[src/rtl/multdiv_pkg.sv]
// multdiv_pkg: shared definitions for the iterative multiply/divide unit.
//   state_e : FSM encoding (IDLE, MULT, DIV, DONE)
//   OP_MULT / OP_DIV : values of the request opcode bit
package multdiv_pkg;

  typedef enum logic [1:0] {
    ST_IDLE = 2'd0,
    ST_MULT = 2'd1,
    ST_DIV  = 2'd2,
    ST_DONE = 2'd3
  } state_e;

  localparam logic OP_MULT = 1'b0;
  localparam logic OP_DIV  = 1'b1;

endpackage

[src/rtl/div_step.sv]
// div_step: one combinational restoring-division iteration on magnitudes.
//   rem_i : current partial remainder (always < div_i)
//   bit_i : next dividend bit shifted into the remainder
//   div_i : divisor magnitude (non-zero when used)
//   rem_o : next partial remainder
//   q_o   : quotient bit produced by this iteration
module div_step #(
  parameter int WIDTH = 32
) (
  input  logic [WIDTH-1:0] rem_i,
  input  logic             bit_i,
  input  logic [WIDTH-1:0] div_i,
  output logic [WIDTH-1:0] rem_o,
  output logic             q_o
);

  logic [WIDTH:0] shifted;
  logic [WIDTH:0] diff;

  // rem_i < div_i <= 2^(WIDTH-1), so the shifted value needs one extra bit and
  // the top bit of the difference is a clean borrow flag.
  assign shifted = {rem_i, bit_i};
  assign diff    = shifted - {1'b0, div_i};
  assign q_o     = ~diff[WIDTH];
  assign rem_o   = q_o ? diff[WIDTH-1:0] : shifted[WIDTH-1:0];

endmodule

[src/rtl/iter_multdiv.sv]
// iter_multdiv: iterative signed multiply (radix-2 Booth) / divide (restoring)
// unit with valid/ready handshakes, a pass-through tag and a synchronous flush.
//   clock, reset (async, active-low)
//   in_valid/in_ready/in_op/in_a/in_b/in_tag : request side
//   flush                                    : abort, highest priority
//   out_valid/out_ready/out_result/out_exception/out_tag : result side
//   busy                                     : iteration in progress
module iter_multdiv
  import multdiv_pkg::*;
#(
  parameter int WIDTH = 32,
  parameter int TAG_W = 5
) (
  input  logic             clock,
  input  logic             reset,
  input  logic             in_valid,
  output logic             in_ready,
  input  logic             in_op,
  input  logic [WIDTH-1:0] in_a,
  input  logic [WIDTH-1:0] in_b,
  input  logic [TAG_W-1:0] in_tag,
  input  logic             flush,
  output logic             out_valid,
  input  logic             out_ready,
  output logic [WIDTH-1:0] out_result,
  output logic             out_exception,
  output logic [TAG_W-1:0] out_tag,
  output logic             busy
);

  localparam int CNT_W = $clog2(WIDTH);

  state_e             state_q,  state_d;
  logic [CNT_W-1:0]   cnt_q,    cnt_d;
  logic [WIDTH:0]     acc_q,    acc_d;     // Booth accumulator / division remainder
  logic [WIDTH-1:0]   q_q,      q_d;       // multiplier / dividend-then-quotient
  logic [WIDTH-1:0]   m_q,      m_d;       // multiplicand / divisor magnitude
  logic               qm1_q,    qm1_d;     // Booth Q[-1]
  logic               neg_q,    neg_d;     // quotient must be negated
  logic               ovf_q,    ovf_d;     // most-negative / -1
  logic [WIDTH-1:0]   result_q, result_d;
  logic               exc_q,    exc_d;
  logic [TAG_W-1:0]   tag_q,    tag_d;

  logic               accept;
  logic               last_step;
  logic [WIDTH-1:0]   a_mag, b_mag;
  logic [WIDTH:0]     m_ext, booth_sum, acc_shift;
  logic [WIDTH-1:0]   q_shift;
  logic               mult_exc;
  logic [WIDTH-1:0]   rem_next, quo_next, div_res;
  logic               qbit;

  assign in_ready  = (state_q == ST_IDLE) || ((state_q == ST_DONE) && out_ready);
  assign accept    = in_valid && in_ready && !flush;
  assign last_step = (cnt_q == CNT_W'(WIDTH - 1));

  // Magnitudes; the most-negative value maps onto 2^(WIDTH-1) as unsigned.
  assign a_mag = in_a[WIDTH-1] ? (~in_a + 1'b1) : in_a;
  assign b_mag = in_b[WIDTH-1] ? (~in_b + 1'b1) : in_b;

  // Booth step: the extra accumulator bit keeps acc - m from overflowing when
  // the multiplicand is the most-negative value.
  assign m_ext     = {m_q[WIDTH-1], m_q};
  assign booth_sum = ({q_q[0], qm1_q} == 2'b01) ? acc_q + m_ext :
                     ({q_q[0], qm1_q} == 2'b10) ? acc_q - m_ext : acc_q;
  assign acc_shift = {booth_sum[WIDTH], booth_sum[WIDTH:1]};
  assign q_shift   = {booth_sum[0], q_q[WIDTH-1:1]};
  assign mult_exc  = (acc_shift[WIDTH-1:0] != {WIDTH{q_shift[WIDTH-1]}});

  div_step #(.WIDTH(WIDTH)) u_div_step (
    .rem_i (acc_q[WIDTH-1:0]),
    .bit_i (q_q[WIDTH-1]),
    .div_i (m_q),
    .rem_o (rem_next),
    .q_o   (qbit)
  );

  assign quo_next = {q_q[WIDTH-2:0], qbit};
  assign div_res  = neg_q ? (~quo_next + 1'b1) : quo_next;

  // NOTE: every signal assigned here gets a default first, so no path leaves
  // one unassigned and no latch is inferred.
  always_comb begin
    state_d  = state_q;
    cnt_d    = cnt_q;
    acc_d    = acc_q;
    q_d      = q_q;
    m_d      = m_q;
    qm1_d    = qm1_q;
    neg_d    = neg_q;
    ovf_d    = ovf_q;
    result_d = result_q;
    exc_d    = exc_q;
    tag_d    = tag_q;

    if (flush) begin
      state_d = ST_IDLE;
    end else begin
      unique case (state_q)
        ST_MULT: begin
          acc_d = acc_shift;
          q_d   = q_shift;
          qm1_d = q_q[0];
          cnt_d = cnt_q + CNT_W'(1);
          if (last_step) begin
            state_d  = ST_DONE;
            result_d = q_shift;
            exc_d    = mult_exc;
          end
        end
        ST_DIV: begin
          if (m_q == '0) begin
            state_d  = ST_DONE;
            result_d = '0;
            exc_d    = 1'b1;
          end else begin
            acc_d = {1'b0, rem_next};
            q_d   = quo_next;
            cnt_d = cnt_q + CNT_W'(1);
            if (last_step) begin
              state_d  = ST_DONE;
              result_d = div_res;
              exc_d    = ovf_q;
            end
          end
        end
        ST_DONE: begin
          if (out_ready) state_d = ST_IDLE;
        end
        default: ;
      endcase

      // A new request overrides the IDLE/DONE decision above, so completion
      // and accept share one edge without a bubble.
      if (accept) begin
        state_d = (in_op == OP_DIV) ? ST_DIV : ST_MULT;
        cnt_d   = '0;
        tag_d   = in_tag;
        acc_d   = '0;
        qm1_d   = 1'b0;
        if (in_op == OP_DIV) begin
          q_d   = a_mag;
          m_d   = b_mag;
          neg_d = in_a[WIDTH-1] ^ in_b[WIDTH-1];
          ovf_d = (in_a == {1'b1, {(WIDTH-1){1'b0}}}) && (&in_b);
        end else begin
          q_d   = in_b;
          m_d   = in_a;
          neg_d = 1'b0;
          ovf_d = 1'b0;
        end
      end
    end
  end

  // NOTE: state registers use non-blocking assignments so every flop samples
  // the pre-edge values regardless of statement order.
  // NOTE: the datapath registers are reset too; the result/tag outputs come
  // straight from them and must read zero during reset.
  always_ff @(posedge clock or negedge reset) begin
    if (!reset) begin
      state_q  <= ST_IDLE;
      cnt_q    <= '0;
      acc_q    <= '0;
      q_q      <= '0;
      m_q      <= '0;
      qm1_q    <= 1'b0;
      neg_q    <= 1'b0;
      ovf_q    <= 1'b0;
      result_q <= '0;
      exc_q    <= 1'b0;
      tag_q    <= '0;
    end else begin
      state_q  <= state_d;
      cnt_q    <= cnt_d;
      acc_q    <= acc_d;
      q_q      <= q_d;
      m_q      <= m_d;
      qm1_q    <= qm1_d;
      neg_q    <= neg_d;
      ovf_q    <= ovf_d;
      result_q <= result_d;
      exc_q    <= exc_d;
      tag_q    <= tag_d;
    end
  end

  assign out_valid     = (state_q == ST_DONE);
  assign busy          = (state_q == ST_MULT) || (state_q == ST_DIV);
  assign out_result    = result_q;
  assign out_exception = exc_q;
  assign out_tag       = tag_q;

endmodule

[config.mk]
export PLATFORM = asap7
export DESIGN_NAME = iter_multdiv
export DESIGN_NICKNAME = d
export VERILOG_FILES = /design/src/rtl/multdiv_pkg.sv /design/src/rtl/div_step.sv /design/src/rtl/iter_multdiv.sv
export SDC_FILE = /design/constraint.sdc
export NUM_CORES = 1
export LEC_CHECK = 0
export BUFFER_PORTS_ARGS = -buffer_cell BUFx2_ASAP7_75t_R
export CAP_MARGIN = 40
export CORE_MARGIN = 1
export CORE_UTILIZATION = 35
export CORNER = TC
export CTS_CLUSTER_DIAMETER = 8
export DETAILED_ROUTE_END_ITERATION = 7
export HOLD_SLACK_MARGIN = 15.0
export SETUP_SLACK_MARGIN = 15.0
export SYNTH_ARGS = -nofsm -noshare
export SYNTH_HDL_FRONTEND = slang
export SYNTH_SLANG_ARGS = --single-unit
[constraint.sdc]
# times in ps, capacitances in fF
create_clock -name clock -period 860 [get_ports clock]
set_input_delay 86 -clock clock [delete_from_list [all_inputs] [get_ports clock]]
set_output_delay 86 -clock clock [all_outputs]
set_load 1 [all_outputs]
==> reports/qor.csv, run 1 <==
metric;value;unit
cts_setup_buffers;0;
status;finished clean;
grt_pass1_wl;11500;um
final_cells;2620;
ctsHoldBuffers;0;
final_area;285;um^2
wl_m4;762;um
cts.repair.resized;0;
wl;7810;um
drt_iter0_markers;753;
cap_violations;0;
async_flop_share;100;%
place_congestion;0.610;
port_buffers;115;
worstSetupPathType;reg -> reg;
placed_cell_area;277;um^2
cts-buffers-inserted;17;
tightest_slew;279;ps
antennaDiodeCount;0;
max_slew_margin;12.7;%
vias;22500;
path_max_fanout;16;
synth_top_area_share;20.7;%
drc;0;
h-tree-depth;4;
cts_tree;built;
seqCellArea;55.0;um^2
fp-row-count;101;
ys_types;40;
grt_start_max_net_pins;77;
ys_warn_count;1;
cp-start-kind;register;
dieArea;873;um^2
area_growth;7.26;%
finalHoldViolCount;0;
required;933;ps
synth_seq_cells;145;
clkTransAtPathRegs;13;ps
critPathArrivalTime;741;ps
m2Wirelength;2970;um
clockBufferDepth;2;
grt_usage;10.6;%
ir_worst_vdd;1.58;mV
synth_area_leaders;DFFASRHQNx1 (21%), XNOR2x2 (12%), AO21x1 (7.1%), OA21x2 (5.2%), AND2x2 (5.0%);
p_leak;230;nW
setup_tns;0;ps
insertion_delay;84;ps
min_period;668;ps
final.fill_count;3787;
place_inst;2587;
rr_endpoint;out_result[21];
p_per_area;4600;nW/um^2
grt_pass1_vias;19500;
core-area;750;um^2
vias_per_cell;8.59;
yosysTopAreaCell;DFFASRHQNx1;
dieWidth;29.6;um
clock-skew-final;8.20;ps
rr_worst_depth;16;
drtAntennaViolNets;0;
start_util;35.5;%
dr_wl_m3;3910;um
drive_above_1_share;39.7;%
gr-total-overflow;0;
clk_root_buffer_cell;BUFx8;
netlist_area;266;um^2
dp_hpwl;5920;um
r2r_slack;192;ps
wire_per_inst;2.98;um
endpoint_kind;register;
clock-sinks;145;
rsz0062_at_grt;false;
drt-pass1-iter-count;4;
topRoutingLayerUsed;M5;
fmax;1500;MHz
fin_crit_sh;77.6;%
io_pins;116;
slew_violations;0;
worstHoldPathType;in -> async;
syn_avg_cell_area;0.119;um^2
synth_ff_type;DFFASRHQNx1;
multiInputGateArea;190;um^2
setup_violations;0;
ys_seq_area_share;20.7;%
layout.nets;2432;
rr_startpoint;m_q[0];
die_h;29.6;um
syn_inst;2225;
[synth_stat cells (62+ instances only)]
| library cell | number |
|---|---|
| NAND2x1 | 124 |
| AND3x1 | 139 |
| OR3x1 | 80 |
| OA211x2 | 100 |
| AO21x1 | 215 |
| BUFx2 | 165 |
| AO221x1 | 62 |
| XNOR2x2 | 193 |
| OR2x2 | 62 |
| DFFASRHQNx1 | 145 |
| OA21x2 | 136 |
| AND2x2 | 152 |
| MAJx2 | 64 |
| INVx1 | 202 |
[how the worst max path moves through the flow]
stage | start | to | slack [ps] | depth (start not counted)
2_1_floorplan | in_b[0] | m_q[30] | 239 | 14
3_3_place_gp | in_b[1] | m_q[30] | 195 | 15
3_5_place_dp | in_b[1] | m_q[30] | 189 | 15
4_1_cts | m_q[0] | out_result[21] | 199 | 16
5_1_grt | m_q[0] | out_result[21] | 176 | 16
6_report | m_q[0] | out_result[21] | 192 | 16
[where the power goes]
| group | leakage (nW) | switching [W] | internal (W) |
|---|---|---|---|
| logic | 195 | 0.000369 | 0.000394 |
| clock network | 10.9 | 0.000101 | 0.000161 |
| registers | 23.7 | 0.0000906 | 0.000194 |
[state kept, by name, indices dropped and copies added (netlist names), 2 cells and up]
signal      count
acc_q          33
cnt_q           5
out_result     32
out_tag         5
q_q            32
m_q            32
state_q         2
[layout by cell type (no fill, tap or decap), drive strengths merged, types with 3 or more instances in the layout]
master     instances
TIEHI            145
OA22               9
MAJ               64
AO32              20
OAI22             18
AND5              17
XNOR2            194
AOI221             6
AOI211             6
AND4              41
NAND3              5
AO221             62
AO21             215
OR4               28
XOR2              42
INV              209
OAI21             32
OR2               62
DFFASRHQN        145
NAND2            124
NOR2              55
BUF              155
AO211              3
OA222              3
AND3             139
AO22              20
OA21             136
OA211            100
AOI21             48
OR3               80
OA31               9
AND2             153
FA                 3
OR5               12
[stage by stage]
stage,setup slack (ps),util (%),hold slack (ps),total power [W]
3_5_place_dp,189,37.0,57.7,0.00104
5_1_grt,176,38.0,16.2,0.00135
6_report,192,38.0,12.3,0.00131
2_1_floorplan,239,-,54.8,0.000944
4_1_cts,199,38.0,25.7,0.00130
3_3_place_gp,195,37.0,57.8,0.00103
[layout make-up]
cell class	instances	share of cell area (%)
tie cells	145	2.23
clock buffers	24	2.25
clock inverters	8	0.353
well taps	253	2.59
inverters	202	3.10
flip-flops and latches	145	19.3
repair buffers	131	3.59
multi-input cells	1712	66.6
[critical path, stage by stage, from the launching register on]
cell	delay, ps
DFFASRHQNx1	84
INVx1	29
AND2x2	29
FAx1	27
MAJx2	38
MAJx2	34
AO21x1	29
AO21x1	35
AO31x2	29
AO21x1	34
AO21x1	30
XNOR2x2	57
AND4x1	57
AND5x1	50
AO21x1	24
XNOR2x2	36
AO221x1	28
[per-layer routing]
layer	vias up	global-route usage, %
M7	-	0
M6	0	0
M5	0	2.10
M4	146	2.36
M3	1550	21.9
M2	12800	25.0
M1	7986	-
[cell families after synthesis]
kind of cell / count (synthesis) / share of synthesized area [%]
AND/OR/NAND/NOR: 718 / 24.5
AO/OA/AOI/OAI: 691 / 29.3
buffers and inverters: 367 / 7.85
XOR/XNOR: 236 / 14.2
flip-flops: 145 / 20.7
adder cells (fa/ha/maj): 67 / 3.39
other: 1 / 0.0165
(Power assumes the default switching activity.)
==> inputs of run 2 (changes only) <==
--- a/config.mk
+++ b/config.mk
@@ -5,6 +5,7 @@
 export SDC_FILE = /design/constraint.sdc
 export NUM_CORES = 1
 export LEC_CHECK = 0
+export ABC_AREA = 1
 export BUFFER_PORTS_ARGS = -buffer_cell BUFx2_ASAP7_75t_R
 export CAP_MARGIN = 40
 export CORE_MARGIN = 1
==> constraint.sdc (replaced) <==
# times in ps, capacitances in fF
create_clock -name clock -period 660 [get_ports clock]
set_input_delay 66 -clock clock [delete_from_list [all_inputs] [get_ports clock]]
set_output_delay 66 -clock clock [all_outputs]
set_load 1 [all_outputs]
==> run 2 against run 1 <==
Hold slack better by 6.1 ps. Setup slack worse by 90 ps. Clock-buffer cell count is 1 lower. Die area is 19% higher. Wire length is 12% higher. Largest cell class unchanged. Power grew to 3.1 times the previous value.
==> reports/qor.csv, run 2 <==
metric;value;unit
status;finished clean;
async_flop_share;100;%
finalHoldViolCount;0;
ir_worst_vdd;3.60;mV
cts.repair.resized;0;
final_cell_mix;INVx1 (417), NOR2x1 (354), NAND2x1 (300);
synth_top_area_share;17.1;%
port_buffers;115;
tightest_slew;282;ps
clk_root_buffer_cell;BUFx8;
vias_per_cell;7.66;
fp-row-count;111;
area_growth;6.55;%
start_util;35.4;%
core-area;906;um^2
setup_slack;103;ps
drt-pass1-iter-count;4;
slew_violations;0;
final_cells;3323;
ys_seq_area_share;17.1;%
syn_avg_cell_area;0.112;um^2
final.fill_count;4696;
dieArea;1040;um^2
clockBufferDepth;2;
fin_crit_sh;84.4;%
insertion_delay;84;ps
p_switching;0.00227;W
grt_pass1_wl;12900;um
yosysTopAreaCell;DFFASRHQNx1;
switching_share;55.9;%
cts_tree;built;
max_slew_margin;11.9;%
ys_types;49;
setup_tns;0;ps
place_congestion;0.607;
dieWidth;32.3;um
critPathArrivalTime;613;ps
netlist_area;321;um^2
final_common_cell;INVx1;
endpoint_kind;register;
place_inst;3264;
cap_violations;0;
synthTopCellsByCount;INVx1 (418), NOR2x1 (354), NAND2x1 (300);
largest_reg_flops;33;
wl;8740;um
drtAntennaViolNets;0;
power;0.00407;W
dp_hpwl;7220;um
p_comb_share;76.3;%
synth_area_leaders;DFFASRHQNx1 (17%), NOR2x1 (9.7%), AOI21x1 (9.5%), OAI21x1 (9.5%), NAND2x1 (8.2%);
worstSetupPathType;reg -> reg;
p_per_area;11900;nW/um^2
layout.nets;3110;
required;716;ps
ctsHoldBuffers;22;
clkTransAtPathRegs;14;ps
slowest_delay;84;ps
gr-total-overflow;0;
top_register;acc_q;
crit_path_frequent_cell;INVx2;
cts-buffers-inserted;17;
synth_seq_cells;145;
wire_per_inst;2.63;um
h-tree-depth;4;
syn_inst;2856;
grt_pass1_vias;22200;
cts_setup_buffers;0;
setup_violations;0;
cp_cell_sequence;INVx2 -> NAND2x1 -> INVx1 -> FAx1 -> INVx1 -> NOR2x1 -> OA21x2 -> NAND2x2 -> AOI21x1 -> OAI21x1 -> AOI21x1 -> INVx2 -> NAND2x2 -> INVx2 -> AO21x1 -> OA211x2 -> OAI22x1;
pwr-share-clk;8.3;%
vias;25400;
clock-skew-final;10.1;ps
die_h;32.3;um
p_leak;257;nW
synth.most_common_cell;INVx1;
cp-start-kind;register;
io_pins;116;
path_max_fanout;25;
grt_start_max_net_pins;95;
drc;0;
cp_slowest_cell;DFFASRHQNx1;
min_period;557;ps
clock-sinks;145;
grt_usage;9.95;%
worstHoldPathType;in -> reg;
fmax;1790;MHz
p_seq_share;15.4;%
dp_slack;113;ps
antennaDiodeCount;0;
synth_ff_type;DFFASRHQNx1;
p_int;0.00179;W
drt_iter0_markers;456;
drive_above_1_share;21.3;%
ys_warn_count;1;
rsz0062_at_grt;false;
[run 2: cell types whose count changed after synthesis, sizes merged, moves of 67 or more]
cell	change
OA21	-71
AOI21	+213
XOR2	+82
AND3	-85
OR3	-67
NAND2	+192
INV	+240
NOR2	+316
OAI21	+228
OA211	-93
XNOR2	-148
[run 2: area by class of cell]
type,instances,area (um^2),area share (%)
clock buffers,23,6.37,1.86
repair buffers,169,13.9,4.06
tie cells,145,6.34,1.86
multi-input cells,2112,232,67.7
inverters,442,19.8,5.78
well taps,278,8.11,2.37
clock inverters,9,0.831,0.243
flip-flops and latches,145,55.0,16.1
[run 2: critical path, delay by kind of cell (launching register included)]
kind / cells / cell delay, ps
compound gates: 7 / 190
buf+inv: 5 / 139
simple gates: 4 / 89
flops: 1 / 84
fa+ha+maj: 1 / 22
[run 2: worst paths after layout]
check                              start            end  slack [ps]  cells past startpoint
max in group asynchronous          reset     out_tag[4]         493                      4
max reg2reg                       m_q[0]       acc_q[0]         103                     17
min in group asynchronous          reset  out_result[5]          25                      3
min reg2reg                out_result[4]  out_result[4]          58                      1
min                             in_a[18]        m_q[18]          18                      2
max                               m_q[0]       acc_q[0]         103                     17
[run 2: stage by stage]
stage | area, um^2 | hold slack, ps | utilization, %
floorplan | 327 | 44.8 | -
global placement | 332 | 57.9 | 36.6
detailed placement | 332 | 58.6 | 36.7
CTS | 341 | 15.2 | 37.7
global route | 342 | 15.6 | 37.7
finish | 342 | 18.5 | 37.7
[run 2: cell families after synthesis]
| family | after synthesis | share of synthesized area [%] |
|---|---|---|
| and+or+nand+nor | 1006 | 29.8 |
| buffers and inverters | 598 | 10.7 |
| adders and majority gates | 11 | 0.518 |
| AOI/OAI and AO/OA | 925 | 33.3 |
| DFF | 145 | 17.1 |
| xor gates and xnor gates | 170 | 8.54 |
| other | 1 | 0.0136 |
[run 2: routing by layer]
layer | up-vias | GRT usage [%] | wire length (um)
M1 | 9550 | - | -
M2 | 14400 | 24.2 | 3450
M3 | 1391 | 20.9 | 4410
M4 | 103 | 1.66 | 765
M5 | 0 | 1.19 | 111
M6 | 0 | 0 | 0
M7 | - | 0 | 0
[run 2: power by group through the flow]
stage               combinational (W)  clock, W  sequential, W
floorplan                     0.00291         0       0.000472
global placement              0.00307         0       0.000625
detailed placement            0.00308         0       0.000625
CTS                           0.00309  0.000341       0.000621
global route                  0.00324  0.000350       0.000634
finish                        0.00310  0.000338       0.000625
==> inputs of run 3 (changes only) <==
==> constraint.sdc (replaced) <==
# times in ps, capacitances in fF
create_clock -name clock -period 460 [get_ports clock]
set_input_delay 46 -clock clock [delete_from_list [all_inputs] [get_ports clock]]
set_output_delay 46 -clock clock [all_outputs]
set_load 1 [all_outputs]
==> run 3 against run 2 <==
Die area unchanged. Sequential power up 27%. Hold slack worse by 1.0 ps. The run now ends with setup timing unresolved. Clock-buffer cell count up 2. Wire length up 7.2%. Core utilization up 4.6 points. Non-clock buffer count up 418. Sequential share of layout area down 1.7 points. Setup slack worse by 120 ps. Critical path depth up 2.
==> reports/qor.csv, run 3 (synthesis results as in run 2) <==
metric;value;unit
status;finished with violations;
violations;setup timing;
power;0.00683;W
cts_tree;built;
ir_worst_vdd;5.62;mV
p_leak;323;nW
area_growth;19.5;%
drc;0;
fmax;2090;MHz
dieWidth;32.3;um
finalHoldViolCount;0;
p_int;0.00333;W
worstSetupPathType;reg -> reg;
p_per_area;17800;nW/um^2
grt_pass1_wl;13800;um
r2r_slack;-19;ps
rr_endpoint;out_result[19];
min_from;in_tag[0];
required;517;ps
setup_tns;-350;ps
place_congestion;0.597;
setup_slack;-19.4;ps
dp_hpwl;7760;um
die_h;32.3;um
clock-skew-final;8.92;ps
slowest_delay;69;ps
slew_violations;0;
rr_worst_depth;19;
whs_path_depth;4;
cp_cell_sequence;INVx4 -> NAND2x2 -> INVx2 -> FAx1 -> INVx1 -> NOR2x1 -> OA21x2 -> NAND2x2 -> AOI21x1 -> OAI21x1 -> AOI21x1 -> INVx2 -> NAND2x2 -> BUFx6f -> NAND2x2 -> OA21x2 -> XOR2x2 -> NAND2x1 -> AOI22x1;
cp-start-kind;register;
grt_start_max_net_pins;65;
start_util;35.4;%
p_switching;0.00350;W
clock-sinks;145;
clkTransAtPathRegs;16;ps
p_comb_share;81.5;%
setup_violations;44;
switching_share;51.2;%
clk_root_buffer_cell;BUFx8;
min_to;out_tag[0];
p_seq_share;11.6;%
largest_reg_flops;33;
fp-row-count;111;
cap_violations;0;
path_max_fanout;5;
drt_iter0_markers;414;
grt_pass1_vias;24100;
core-area;906;um^2
layout.nets;3528;
rr_startpoint;m_q[0];
vias_per_cell;7.31;
wl;9370;um
insertion_delay;83;ps
worstHoldPathType;in -> reg;
pwr-share-clk;6.9;%
antennaDiodeCount;0;
final_common_cell;INVx1;
max_slew_margin;33.3;%
rsz0062_at_grt;true;
cts-buffers-inserted;17;
drt-pass1-iter-count;4;
h-tree-depth;4;
min_period;479;ps
endpoint_kind;register;
crit_path_frequent_cell;NAND2x2;
cp_slowest_cell;DFFASRHQNx1;
final_cell_mix;INVx1 (414), NOR2x1 (351), BUFx3 (293);
vias;27300;
drtAntennaViolNets;0;
fin_crit_sh;104;%
grt_usage;10.7;%
port_buffers;115;
top_register;acc_q;
wire_per_inst;2.50;um
tightest_slew;213;ps
drive_above_1_share;31.4;%
gr-total-overflow;0;
clockBufferDepth;2;
io_pins;116;
hold_slack;17.5;ps
critPathArrivalTime;537;ps
dieArea;1040;um^2
## run 3: cell types whose count changed in the layout (fill, tap and decap cells not counted), sizes merged
| cell | change |
|---|---|
| INV | -2 |
| BUF | +420 |
## run 3: critical path, delay by kind of cell (launching register included)
family	cells	cell delay [ps]
AOI/OAI and AO/OA	6	143
and+or+nand+nor	6	96
buffers and inverters	5	86
DFF	1	69
xor gates and xnor gates	1	33
adders and majority gates	1	21
## run 3: worst max-delay path by stage
stage	from	end	slack, ps	cells after the start
4_1_cts	m_q[0]	out_result[18]	-12	19
2_1_floorplan	m_q[1]	out_result[23]	-8	18
5_1_grt	m_q[0]	out_result[30]	-31	20
3_5_place_dp	m_q[0]	out_result[18]	-21	19
3_3_place_gp	m_q[0]	out_result[18]	-19	19
6_report	m_q[0]	out_result[19]	-19	19
## run 3: stage by stage
step,worst slack (ps),utilization [%],instance area (um^2),instances
final,-19.4,42.3,383,3741
after global routing,-31.1,42.3,383,3741
after CTS,-12.3,41.8,379,3709
after detailed placement,-21.1,39.8,361,3557
after global placement,-18.9,39.8,361,3557
after floorplan,-8.39,-,328,3000
## run 3: what timing repair did
action                                  4_1_cts  5_1_grt
endpoints found under the hold margin       106        1
hold buffers                                 99        1
cloned                                        2        3
gates resized for setup                      31       26
pin swaps                                    45       38
setup buffers                                19       28
endpoints found under the setup margin       68       81
## run 3: metal layers
layer | GRT usage (%) | wire [um]
M3 | 22.5 | 4740
M4 | 1.28 | 889
M6 | 0 | 0
M7 | 0 | 0
M5 | 1.24 | 119
M2 | 26.3 | 3620
## run 3: layout make-up
| class | instances | area [um^2] |
|---|---|---|
| Clock buffer | 25 | 6.43 |
| Clock inverter | 7 | 0.583 |
| Fill cell | 4734 | 523 |
| Inverter | 442 | 19.9 |
| Multi-Input combinational cell | 2112 | 233 |
| Sequential cell | 145 | 55.0 |
| Tap cell | 278 | 8.11 |
| Tie cell | 145 | 6.34 |
| Timing Repair Buffer | 587 | 53.9 |
## run 3: power by group through the flow
stage / sequential (W) / combinational, W / clock [W]
finish: 0.000791 / 0.00557 / 0.000472
global route: 0.000800 / 0.00579 / 0.000485
CTS: 0.000792 / 0.00536 / 0.000474
detailed placement: 0.000802 / 0.00520 / 0
global placement: 0.000802 / 0.00519 / 0
floorplan: 0.000678 / 0.00419 / 0
